`config.mk`:
```
export PLATFORM = asap7
export DESIGN_NAME = mult_div_seq
export DESIGN_NICKNAME = d
export VERILOG_FILES = /design/src/rtl/mult_div_pkg.sv /design/src/rtl/md_sign_fix.sv /design/src/rtl/mult_div_seq.sv
export SDC_FILE = /design/constraint.sdc
export NUM_CORES = 1
export LEC_CHECK = 0
export ABC_CLOCK_PERIOD_IN_PS = 1200
export BUFFER_PORTS_ARGS = -buffer_cell BUFx4_ASAP7_75t_R
export CELL_PAD_IN_SITES_DETAIL_PLACEMENT = 1
export CELL_PAD_IN_SITES_GLOBAL_PLACEMENT = 2
export CORE_MARGIN = 1
export CORE_UTILIZATION = 41
export CORNER = WC
export DETAILED_ROUTE_END_ITERATION = 10
export HOLD_SLACK_MARGIN = 12.0
export PLACE_DENSITY_LB_ADDON = 0.1
export SLEW_MARGIN = 20
export SYNTH_ARGS = -nofsm -noshare
export SYNTH_HDL_FRONTEND = slang
export SYNTH_SLANG_ARGS = --single-unit
```
`constraint.sdc`:
```
# times in ps, capacitances in fF
create_clock -name clock -period 1200 [get_ports clock]
set_input_delay 60 -clock clock [delete_from_list [all_inputs] [get_ports clock]]
set_output_delay 60 -clock clock [all_outputs]
set_load 5 [all_outputs]
```
`src/rtl/mult_div_pkg.sv`:
```
// Shared types and sizing for the multicycle mult/div sequencer.
// The control unit imports this package to decode the busy and done states.
package mult_div_pkg;

    localparam int MD_WIDTH = 32;
    localparam int MD_CNT_W = $clog2(MD_WIDTH);

    typedef enum logic [2:0] {
        IDLE,
        MULT,
        DIV,
        FIX,
        DONE
    } md_state_t;

endpackage

```
`src/rtl/md_sign_fix.sv`:
```
// Turns the unsigned magnitude result into signed Hi/Lo values.
// The multiply and divide paths both use this block.
module md_sign_fix
    import mult_div_pkg::*;
#(
    parameter int WIDTH = MD_WIDTH
) (
    input  logic [2*WIDTH-1:0] mag_i,
    input  logic               is_div_i,
    input  logic               sign_a_i,
    input  logic               sign_b_i,
    output logic [WIDTH-1:0]   hi_o,
    output logic [WIDTH-1:0]   lo_o
);

    logic [2*WIDTH-1:0] prod_fix;
    logic [WIDTH-1:0]   quot;
    logic [WIDTH-1:0]   rem;

    always_comb begin
        prod_fix = (sign_a_i ^ sign_b_i) ? -mag_i : mag_i;
        rem      = mag_i[2*WIDTH-1:WIDTH];
        quot     = mag_i[WIDTH-1:0];
        hi_o     = prod_fix[2*WIDTH-1:WIDTH];
        lo_o     = prod_fix[WIDTH-1:0];
        // The quotient truncates toward zero; the remainder follows the dividend sign.
        if (is_div_i) begin
            lo_o = (sign_a_i ^ sign_b_i) ? -quot : quot;
            hi_o = sign_a_i ? -rem : rem;
        end
    end

endmodule

```
`src/rtl/mult_div_seq.sv`:
```
// Multicycle MIPS mult/div sequencer: shift-add multiply, restoring divide,
// WIDTH iterations, then one sign-fix cycle that writes Hi/Lo.
module mult_div_seq
    import mult_div_pkg::*;
#(
    parameter int WIDTH = MD_WIDTH
) (
    input  logic             clock,
    input  logic             reset,
    input  logic             start_mult,
    input  logic             start_div,
    input  logic [WIDTH-1:0] a,
    input  logic [WIDTH-1:0] b,
    output logic             busy,
    output logic             done,
    output logic             div_zero,
    output logic [WIDTH-1:0] hi,
    output logic [WIDTH-1:0] lo
);

    localparam int             CNT_W    = $clog2(WIDTH);
    localparam logic [CNT_W-1:0] CNT_LAST = CNT_W'(WIDTH - 1);

    md_state_t          state_q, state_d;
    logic [CNT_W-1:0]   cnt_q, cnt_d;
    logic [2*WIDTH-1:0] acc_q, acc_d;
    logic [WIDTH-1:0]   op_q, op_d;
    logic               is_div_q, is_div_d;
    logic               sign_a_q, sign_a_d;
    logic               sign_b_q, sign_b_d;
    logic               dz_q, dz_d;
    logic [WIDTH-1:0]   hi_q, hi_d;
    logic [WIDTH-1:0]   lo_q, lo_d;

    logic [WIDTH-1:0]   abs_a;
    logic [WIDTH-1:0]   abs_b;
    logic [WIDTH:0]     mul_sum;
    logic [WIDTH:0]     div_shift;
    logic [WIDTH:0]     div_trial;
    logic [WIDTH-1:0]   fix_hi;
    logic [WIDTH-1:0]   fix_lo;

    // Magnitudes live in WIDTH-bit unsigned form, so |0x80..0| stays exact.
    assign abs_a = a[WIDTH-1] ? -a : a;
    assign abs_b = b[WIDTH-1] ? -b : b;

    // Multiply: acc = {partial product, remaining multiplier}, op = multiplicand.
    assign mul_sum = {1'b0, acc_q[2*WIDTH-1:WIDTH]} + {1'b0, op_q & {WIDTH{acc_q[0]}}};

    // Divide: acc = {partial remainder, remaining dividend / quotient}, op = divisor.
    assign div_shift = {acc_q[2*WIDTH-1:WIDTH], acc_q[WIDTH-1]};
    assign div_trial = div_shift - {1'b0, op_q};

    md_sign_fix #(
        .WIDTH(WIDTH)
    ) u_sign_fix (
        .mag_i   (acc_q),
        .is_div_i(is_div_q),
        .sign_a_i(sign_a_q),
        .sign_b_i(sign_b_q),
        .hi_o    (fix_hi),
        .lo_o    (fix_lo)
    );

    always_comb begin
        state_d  = state_q;
        cnt_d    = cnt_q;
        acc_d    = acc_q;
        op_d     = op_q;
        is_div_d = is_div_q;
        sign_a_d = sign_a_q;
        sign_b_d = sign_b_q;
        dz_d     = dz_q;
        hi_d     = hi_q;
        lo_d     = lo_q;

        case (state_q)
            IDLE: begin
                if (start_mult) begin
                    state_d  = MULT;
                    acc_d    = {{WIDTH{1'b0}}, abs_b};
                    op_d     = abs_a;
                    is_div_d = 1'b0;
                    sign_a_d = a[WIDTH-1];
                    sign_b_d = b[WIDTH-1];
                    cnt_d    = '0;
                    dz_d     = 1'b0;
                end else if (start_div) begin
                    acc_d    = {{WIDTH{1'b0}}, abs_a};
                    op_d     = abs_b;
                    is_div_d = 1'b1;
                    sign_a_d = a[WIDTH-1];
                    sign_b_d = b[WIDTH-1];
                    cnt_d    = '0;
                    // A zero divisor skips straight to DONE and leaves Hi/Lo alone.
                    if (b == '0) begin
                        state_d = DONE;
                        dz_d    = 1'b1;
                    end else begin
                        state_d = DIV;
                        dz_d    = 1'b0;
                    end
                end
            end
            MULT: begin
                acc_d = {mul_sum, acc_q[WIDTH-1:1]};
                cnt_d = cnt_q + CNT_W'(1);
                if (cnt_q == CNT_LAST) begin
                    state_d = FIX;
                end
            end
            DIV: begin
                if (!div_trial[WIDTH]) begin
                    acc_d = {div_trial[WIDTH-1:0], acc_q[WIDTH-2:0], 1'b1};
                end else begin
                    acc_d = {div_shift[WIDTH-1:0], acc_q[WIDTH-2:0], 1'b0};
                end
                cnt_d = cnt_q + CNT_W'(1);
                if (cnt_q == CNT_LAST) begin
                    state_d = FIX;
                end
            end
            FIX: begin
                hi_d    = fix_hi;
                lo_d    = fix_lo;
                state_d = DONE;
            end
            DONE: begin
                dz_d    = 1'b0;
                state_d = IDLE;
            end
            default: begin
                state_d = IDLE;
            end
        endcase
    end

    always_ff @(posedge clock or posedge reset) begin
        if (reset) begin
            state_q  <= IDLE;
            cnt_q    <= '0;
            acc_q    <= '0;
            op_q     <= '0;
            is_div_q <= 1'b0;
            sign_a_q <= 1'b0;
            sign_b_q <= 1'b0;
            dz_q     <= 1'b0;
            hi_q     <= '0;
            lo_q     <= '0;
        end else begin
            state_q  <= state_d;
            cnt_q    <= cnt_d;
            acc_q    <= acc_d;
            op_q     <= op_d;
            is_div_q <= is_div_d;
            sign_a_q <= sign_a_d;
            sign_b_q <= sign_b_d;
            dz_q     <= dz_d;
            hi_q     <= hi_d;
            lo_q     <= lo_d;
        end
    end

    assign busy     = (state_q != IDLE);
    assign done     = (state_q == DONE);
    assign div_zero = (state_q == DONE) && dz_q;
    assign hi       = hi_q;
    assign lo       = lo_q;

endmodule
```
==> results of run 1 <==
## how the worst max path moves through the flow
stage / startpoint / to / slack (ps) / cells after the start
floorplan: acc_q[0] / acc_q[59] / 198 / 18
CTS: acc_q[32] / acc_q[59] / 306 / 14
finish: acc_q[32] / acc_q[59] / 301 / 14
global route: acc_q[32] / acc_q[59] / 282 / 14
detailed placement: acc_q[32] / acc_q[59] / 316 / 14
global placement: acc_q[32] / acc_q[59] / 323 / 14
## kinds of logic after synthesis
logic type | after synthesis | share of synthesized area [%]
flops | 172 | 25.64
other cells | 1 | 0.01720
buf+inv | 311 | 7.087
simple gates | 617 | 21.77
fa+ha+maj | 43 | 2.276
compound gates | 607 | 27.13
xor+xnor | 255 | 16.08
## critical path: stages, from the launching register on
cell and delay (ps):
DFFASRHQNx1 156, OR2x2 64, NOR2x1 31, FAx1 70
AND2x2 51, OR4x1 57, OA211x2 66, OA211x2 57
OA31x2 52, OA211x2 60, OA21x2 42, OA22x2 45
XNOR2x2 46, AND2x2 28, OA22x2 33
## routing by layer
layer,part of all wire (%),up-vias
M2,41,11974
M1,-,7277
M6,0,0
M3,49,1182
M7,0,-
M5,1.7,0
M4,8.8,117
## registers in the layout, summed over array words and instances, names as in the netlist
| register | cells |
|---|---|
| acc_q | 64 |
| hi | 32 |
| lo | 32 |
| op_q | 32 |
| cnt_q | 5 |
| state_q | 3 |
| dz_q | 1 |
| is_div_q | 1 |
| sign_a_q | 1 |
| sign_b_q | 1 |
## cells in the mapped netlist (all sizes together), types with 41 or more instances
master | instances | area, sq um
OR2 | 47 | 4.112
AND4 | 42 | 4.287
MAJ | 41 | 5.380
DFFASRHQN | 172 | 65.20
XNOR2 | 200 | 32.08
NOR2 | 64 | 5.599
AO21 | 182 | 15.92
INV | 162 | 7.130
XOR2 | 55 | 8.821
OR3 | 68 | 5.949
NAND2 | 85 | 7.436
OA21 | 123 | 12.55
AND2 | 194 | 16.97
BUF | 149 | 10.89
OAI21 | 49 | 5.715
OA211 | 51 | 5.949
AND3 | 83 | 7.261
## stage by stage
step	cell area, sq um	setup slack (ps)
final	282.9	300.9
after global placement	272.4	323.5
after CTS	281.9	306.2
after global routing	282.9	281.5
after detailed placement	272.6	316.4
after floorplan	261.8	198.2
## what timing repair did
| item | 4_1_cts | 5_1_grt |
|---|---|---|
| setup endpoints to repair | 0 | 0 |
| endpoints found under the hold margin | 50 | 1 |
| resized for setup | 0 | 0 |
| hold buffers | 8 | 1 |
## layout make-up
cell class / count / area (sq um) / share of cell area, %
clock inverters: 14 / 3.237 / 1.144
multi-input cells: 1522 / 171.0 / 60.46
tie cells: 172 / 7.523 / 2.660
well taps: 182 / 5.307 / 1.876
flip-flops and latches: 172 / 65.20 / 23.05
inverters: 162 / 7.173 / 2.536
clock buffers: 18 / 5.482 / 1.938
repair buffers: 180 / 17.92 / 6.335
## power groups by stage
stage	registers, mW	clock network (mW)	logic [mW]
floorplan	0.278	0	1.19
global placement	0.345	0	1.33
detailed placement	0.347	0	1.34
CTS	0.344	0.154	1.34
global route	0.351	0.159	1.40
finish	0.346	0.153	1.35
==> out/qor.txt, run 1 <==
RSZ-0062 raised after global routing = false
synth warn = 1
M2 Use GR = 32.75%
I/O pin count = 135
vias in the first global route = 18.17k
max-slew violations = 0
deepest clock path buffer count = 2
via/cell ratio = 8.485
grt M3 use = 26.44%
number of port buffers = 134
Worst R2R End = acc_q[59]
worst slew pin tran = 232.0 ps
final period utilization = 74.93%
setup_tns = 0 ps
P_int = 1.027 mW
DR DRC count = 0
CTS tree = built
most frequent cells in the layout = XNOR2x2, AND2x2, AO21x1
clock-pin slew on the worst setup and hold paths = 23 ps
Max-slew headroom = 27.51%
cell depth of the worst hold path = 3
fmax = 1112 MHz
fillcell total = 3,964
starting density of the core = 41.67%
Syn Inst Count = 2,006
Critical Path Source Type = register
hold slack = 21.53 ps
Flop pwr share = 18.7%
die height = 26.90 um
Final Skew = 15.45 ps
final setup vio count = 0
switching pwr = 0.8215 mW
largest net degree at the start of global routing = 74
reg2reg start = acc_q[32]
hold wc startpoint = a[12]
Final Hold Viols = 0
num rows = 91
Pwr Density = 6545 nW/um^2
status = finished, final reports clean
DRT M2 WL = 3322 um
Worst-Skew Late Latency = 125 ps
Synth cell types = 40
CTS Buf Count = 17
Max-cap violations = 0
Top FF cell, synth = DFFASRHQNx1
setup slack, reg-to-reg = 301 ps
Seq/Total Area, Yosys = 25.64%
Overall Power = 1.851 mW
final WL = 8121 um
length of routed M3 wiring = 3951 um
Area growth syn-to-layout = 11.24%
#FFs+latches synth = 172
Avg WL per Cell = 3.353 um
overall routing resource usage = 13.19%
Die ar. = 723.8 sq um
CP max FO = 11
clock share of power = 8.2%
CP required = 1287 ps
first-pass GRT wire length = 11,630 um
synthesized cell area = 254.3 sq um
Nets = 2,297
GPL Wtd Cong = 0.6052
Sink Count = 172
DP Cell Count = 2,377
Pre-antenna DRT Iters = 4
clk root buf = BUFx8
final cell count without fillers = 2,422
core area = 610.3 sq um
leakage = 2892 nW
GRT overflow = 0
Comb power frac = 73.1%
Peak supply drop = 1897 uV
share of cells above drive strength 1 = 43.88%
M4 GRT Util = 2.758%
final core occ = 46.35%
M4 wire len = 711 um
hold path endpoint = op_q[12]
switch share = 44.37%
Post-synth ARST share = 100.0%
Iteration-0 DRC Markers = 520
CP Capture Type = register
commonest non-fill, non-tap cell in the layout = XNOR2x2
Die Wd = 26.90 um
Critical Path AT = 986 ps
number of cells on the worst reg-to-reg path = 14
postcts setup bufs = 0
syn_area_per_cell = 0.1268 sq um
fin crit period = 899.1 ps
DRT antenna net count = 0
worst setup path class = reg -> reg
worst hold path class = in -> reg
CTS H-tree depth = 4
ANT cells = 0
dpl hpwl = 6389 um
vias = 20.55k
Top Usage Layer GRT = M2
No activity file was read; power rests on OpenSTA's default activity.
==> run 2, diff against run 1 <==
ABC_AREA = 1   (was unset)
ABC_CLOCK_PERIOD_IN_PS = 840   (was 1200)
CORE_UTILIZATION = 40   (was 41)
clock period = 840 ps   (was 1200 ps; I/O delays follow)
==> out/qor.txt, run 2 <==
max FFs per register = 64 (unchanged)
first-pass GRT wire length = 14,120 um (+21%)
cts repair resizes = 0 (unchanged)
num rows = 101 (+11%)
hold path endpoint = op_q[9]
reg2reg start = acc_q[37]
clock share of power = 7.3% (-0.9 points)
via/cell ratio = 7.604 (-10%)
most frequent cells in the layout = INVx1, NAND2x1, NOR2x1
synth warn = 1 (unchanged)
Worst R2R End = acc_q[34]
Max-cap violations = 0 (unchanged)
Largest stage delay, worst path = 155 ps (about the same)
worst slew pin tran = 251.2 ps (+19.24 ps)
switching pwr = 1.642 mW (+100%)
cts hold-fix bufs = 35 (+27)
switch share = 53.51% (+9.1 points)
top post-synthesis cells by count = INVx1, NAND2x1, NOR2x1
Worst-Skew Late Latency = 124 ps (about the same)
Synth cell types = 42 (+5.0%)
DP Cell Count = 3,156 (+33%)
footprint of the multi-input gates = 208.4 sq um (+22%)
#FFs+latches synth = 172 (unchanged)
fillcell total = 5,315 (+34%)
final cell count without fillers = 3,229 (+33%)
GPL Wtd Cong = 0.6295 (+4.0%)
CTS Buf Count = 17 (unchanged)
clk root buf = BUFx8
CP required = 947 ps (-339 ps)
final period utilization = 88.82% (+14 points)
Pwr Density = 9071 nW/um^2 (+39%)
leakage = 3271 nW (+13%)
overall routing resource usage = 13.49% (+0.30 points)
deepest clock path buffer count = 2 (unchanged)
final core occ = 45.14% (-1.2 points)
Worst path slowest cell = DFFASRHQNx1
syn_area_per_cell = 0.1138 sq um (-10%)
DRT antenna net count = 0 (unchanged)
Nets = 3,033 (+32%)
die height = 29.56 um (+9.9%)
M2 Use GR = 31.90% (-0.84 points)
Area growth syn-to-layout = 11.41%
cell depth of the worst hold path = 3 (unchanged)
ANT cells = 0 (unchanged)
Syn Inst Count = 2,669 (+33%)
CTS tree = built
Post-synth ARST share = 100.0% (unchanged)
main area contributors after synthesis = DFFASRHQNx1, AOI21x1, NAND2x1, NOR2x1, XOR2x2
cell taking the most area after synthesis = DFFASRHQNx1
Die ar. = 873.5 sq um (+21%)
Top FF cell, synth = DFFASRHQNx1
fmax = 1340 MHz (+21%)
clock-pin slew on the worst setup and hold paths = 23 ps (about the same)
P_int = 1.424 mW (+39%)
post-synth top area share = 21.47% (-4.2 points)
CP Capture Type = register
starting density of the core = 40.52% (-1.1 points)
worst hold path class = in -> reg
M4 GRT Util = 3.186% (+0.43 points)
Overall Power = 3.069 mW (+66%)
Avg WL per Cell = 3.036 um (-9.4%)
GRT overflow = 0 (unchanged)
Die Wd = 29.56 um (+9.9%)
share of cells above drive strength 1 = 24.09% (-20 points)
worst setup margin = 93.93 ps (-206.9 ps)
CTS H-tree depth = 4 (unchanged)
most frequent cell after synthesis = INVx1
grt M3 use = 28.73% (+2.3 points)
FF+latch area = 65.20 sq um (unchanged)
commonest non-fill, non-tap cell in the layout = INVx1
core area = 749.5 sq um (+23%)
Critical Path Source Type = register
RSZ-0062 raised after global routing = false
CP max FO = 24 (+13)
final setup vio count = 0 (unchanged)
worst setup path class = reg -> reg
Max-slew headroom = 21.50% (-6.0 points)
pre-CTS setup slack = 116.4 ps (-200.0 ps)
final WL = 9804 um (+21%)
synthesized cell area = 303.7 sq um (+19%)
max-slew violations = 0 (unchanged)
I/O pin count = 135 (unchanged)
CP Cell Sequence = INVx1 > NAND2x1 > OAI21x1 > AOI21x1 > AOI21x1 > OAI21x1 > NAND2x1 > XOR2x2 > NOR2x1 > OAI21x1 > AOI21x1
Pre-antenna DRT Iters = 4 (unchanged)
vias in the first global route = 22.61k (+24%)
Critical Path AT = 854 ps (-132 ps)
Seq/Total Area, Yosys = 21.47% (-4.2 points)
hold wc startpoint = a[9]
DR DRC count = 0 (unchanged)
setup slack, reg-to-reg = 94 ps (-207 ps)
vias = 24.55k (+19%)
Final Skew = 12.44 ps (-3.016 ps)
Peak supply drop = 3623 uV (+91%)
Top Usage Layer GRT = M2
number of cells on the worst reg-to-reg path = 11 (-3)
Top reg by flops = acc_q
Flop pwr share = 15.8% (-2.9 points)
number of port buffers = 134 (unchanged)
dpl hpwl = 8191 um (+28%)
Final Hold Viols = 0 (unchanged)
fin crit period = 746.1 ps (-153.1 ps)
Comb power frac = 76.9% (+3.8 points)
Sink Count = 172 (unchanged)
largest net degree at the start of global routing = 79 (+6.8%)
postcts setup bufs = 0 (unchanged)
setup_tns = 0 ps (unchanged)
Iteration-0 DRC Markers = 389 (-25%)
status = finished, final reports clean
## run 2: cell types whose count changed after synthesis, sizes merged, moves of 122 or more
cell / previous run / this run
INV: 162 / 437
NAND2: 85 / 323
NOR2: 64 / 299
AOI21: 39 / 251
XNOR2: 200 / 31
OAI21: 49 / 171
## run 2: logic make-up after synthesis
kind of cell / synth area share (%)
AND/OR/NAND/NOR: 30.47
AO/OA/AOI/OAI: 28.60
buffers and inverters: 9.913
flip-flops: 21.47
XOR/XNOR: 9.015
adder cells (fa/ha/maj): 0.5233
other: 0.01440
## run 2: through the flow
stage          hold WS, ps  area [sq um]
2_1_floorplan        68.31         311.2
3_3_place_gp         82.65         325.7
3_5_place_dp         83.64         326.0
4_1_cts              12.35         337.7
5_1_grt              13.06         338.4
6_report             16.40         338.4
## run 2: how the worst max path moves through the flow
| stage | startpoint | endpoint | slack, ps | cells after the start |
|---|---|---|---|---|
| 4_1_cts | acc_q[46] | acc_q[40] | 108 | 11 |
| 5_1_grt | acc_q[46] | acc_q[40] | 77 | 11 |
| 3_5_place_dp | acc_q[37] | acc_q[62] | 116 | 13 |
| 6_report | acc_q[37] | acc_q[34] | 94 | 11 |
| 2_1_floorplan | acc_q[0] | acc_q[47] | 219 | 15 |
| 3_3_place_gp | acc_q[37] | acc_q[55] | 126 | 13 |
## run 2: power groups by stage
stage	Sequential (mW)	Clock, mW	Combinational (mW)
floorplan	0.417	0	2.02
global placement	0.487	0	2.32
detailed placement	0.488	0	2.34
CTS	0.485	0.227	2.35
global route	0.493	0.234	2.46
finish	0.485	0.225	2.36
## run 2: critical path, delay by kind of cell (launching register included)
family                    cells  cell delay (ps)
and+or+nand+nor               3              132
AOI/OAI and AO/OA             6              189
DFF                           1              155
buffers and inverters         1               92
xor gates and xnor gates      1              137
## run 2: area by class of cell
cell class              count  area share, %
repair buffers            228          6.282
multi-input cells        1935          61.58
flip-flops and latches    172          19.27
clock inverters            14          1.064
inverters                 437          5.774
tie cells                 172          2.223
well taps                 253          2.180
clock buffers              18          1.629
## run 2: layer usage
metal / part of all wire [%] / wire length (um) / vias up
M7: 0 / 0 / -
M6: 0 / 0 / 0
M5: 1.3 / 128 / 2
M4: 8.2 / 803 / 126
M3: 51 / 4971 / 1192
M2: 40 / 3898 / 14184
M1: - / - / 9049
==> run 3, diff against run 2 <==
ABC_AREA = unset   (was 1)
CORE_UTILIZATION = 41   (was 40)
==> out/qor.txt, run 3 (same netlist as run 1, synthesis figures left out) <==
number of port buffers = 134 (unchanged)
Pre-antenna DRT Iters = 4 (unchanged)
final WL = 8200 um (-16%)
M4 GRT Util = 3.709% (+0.52 points)
DR DRC count = 0 (unchanged)
Max-cap violations = 0 (unchanged)
starting density of the core = 41.67% (+1.1 points)
leakage = 3015 nW (-7.8%)
GRT overflow = 0 (unchanged)
postcts setup bufs = 0 (unchanged)
Iteration-0 DRC Markers = 564 (+45%)
WP buf/inv = 1 (unchanged)
overall routing resource usage = 13.44% (-0.052 points)
vias in the first global route = 18.80k (-17%)
Top reg by flops = acc_q
clk root buf = BUFx8
max-slew violations = 0 (unchanged)
Worst path slowest cell = OR2x2
DRT M2 WL = 3240 um (-17%)
Sink Count = 172 (unchanged)
commonest non-fill, non-tap cell in the layout = XNOR2x2
dpl hpwl = 6573 um (-20%)
Critical Path Source Type = register
Worst-Skew Late Latency = 125 ps (about the same)
worst slew pin tran = 234.8 ps (-16.40 ps)
Largest stage delay, worst path = 111 ps (-43 ps)
CTS tree = built
Final Hold Viols = 0 (unchanged)
Nets = 2,404 (-21%)
ANT cells = 0 (unchanged)
GPL Wtd Cong = 0.6328 (+0.52%)
core area = 610.3 sq um (-19%)
Die Wd = 26.90 um (-9.0%)
setup_tns = 0 ps (unchanged)
cts hold-fix bufs = 31 (-11%)
final setup vio count = 0 (unchanged)
first-pass GRT wire length = 11,830 um (-16%)
die height = 26.90 um (-9.0%)
Avg WL per Cell = 3.244 um (+6.8%)
final period utilization = 96.60% (+7.8 points)
share of cells above drive strength 1 = 46.46% (+22 points)
CP required = 946 ps (about the same)
I/O pin count = 135 (unchanged)
Overall Power = 2.683 mW (-13%)
CP max FO = 22 (-8.3%)
hold wc startpoint = a[18]
most frequent cells in the layout = XNOR2x2, AND2x2, AO21x1
Max-slew headroom = 26.62% (+5.1 points)
CP Cell Sequence = INVx1 > AND2x2 > FAx1 > MAJx2 > OA21x2 > OA21x2 > OAI21x1 > NAND2x1 > AOI211x1 > OR2x2 > AND2x2 > XNOR2x2 > AO222x2
Top Usage Layer GRT = M2
worst setup path class = reg -> reg
Final Skew = 13.71 ps (+1.275 ps)
max FFs per register = 64 (unchanged)
vias = 20.98k (-15%)
CTS H-tree depth = 4 (unchanged)
Die ar. = 723.8 sq um (-17%)
largest net degree at the start of global routing = 76 (-3.8%)
deepest clock path buffer count = 2 (unchanged)
fin crit period = 811.4 ps (+65.34 ps)
Worst Setup SP = op_q[0]
M2 Use GR = 31.83% (-0.068 points)
clock-pin slew on the worst setup and hold paths = 25 ps (+2 ps)
reg2reg start = op_q[0]
Peak supply drop = 2279 uV (-37%)
Pwr Density = 9252 nW/um^2 (+2.0%)
Critical Path AT = 918 ps (+64 ps)
critical path's top delay family = simple AND/OR/NAND/NOR gates
Placed Area = 278.8 sq um (-14%)
via/cell ratio = 8.300 (+9.2%)
Final Instance Area = 290.1 sq um (-14%)
CTS Buf Count = 17 (unchanged)
fmax = 1232 MHz (-8.1%)
M4 wire len = 774 um (-3.6%)
num rows = 91 (-9.9%)
DP Cell Count = 2,457 (-22%)
Area growth syn-to-layout = 14.06%
status = finished, final reports clean
DRT antenna net count = 0 (unchanged)
worst hold path class = in -> reg
cts repair resizes = 0 (unchanged)
final cell count without fillers = 2,528 (-22%)
RSZ-0062 raised after global routing = false
grt M3 use = 27.22% (-1.5 points)
length of routed M3 wiring = 4015 um (-19%)
CP Capture Type = register
run 3: cell count changes in the layout (fill, tap and decap cells not counted), moves of 33 or more:
cell     delta
OR2x2      +33
XNOR2x2   +177
OAI21x1   -122
AOI21x1   -212
NAND2x1   -211
INVx1     -256
BUFx2      +59
AND2x2     +95
XOR2x2     -84
OA211x2    +50
NOR2x1    -220
OA21x2     +34
run 3: power breakdown:
group          switching [mW]  internal [mW]
logic                   0.969           1.05
registers               0.113          0.334
clock network          0.0949          0.121
total                    1.18           1.50
run 3: per-layer routing:
metal,vias to the layer above,share of wire [%]
M1,7490,-
M2,12182,40
M3,1188,49
M4,122,9.4
M5,0,2.1
M6,0,0
M7,-,0
run 3: worst min-delay path, delay by kind of cell:
kind	cells	cell delay, ps
xor gates and xnor gates	1	49
buffers and inverters	1	38
AOI/OAI and AO/OA	2	33
run 3: worst paths after layout:
check	cells after the start	endpoint	slack (ps)
max	13	acc_q[32]	29
min	4	op_q[18]	19
max reg2reg	13	acc_q[32]	29
min reg2reg	1	cnt_q[3]	88
max in group asynchronous	7	acc_q[58]	541
min in group asynchronous	5	lo[7]	33
run 3: layout make-up:
class                   instances  area (sq um)
clock buffers                  19         5.584
repair buffers                287         25.92
fillers                      4074         320.3
inverters                     162         7.203
well taps                     182         5.307
tie cells                     172         7.523
multi-input cells            1522         171.1
flip-flops and latches        172         65.20
clock inverters                12         2.231
run 3: stage by stage:
stage                     hold WS [ps]  util, %  setup slack [ps]
after CTS                        12.09    47.34             41.53
final                            19.49    47.53             28.60
after floorplan                  62.96        -            -25.20
after global placement           86.77    45.64             44.25
after global routing             13.87    47.53             13.92
after detailed placement         89.09    45.69             39.46
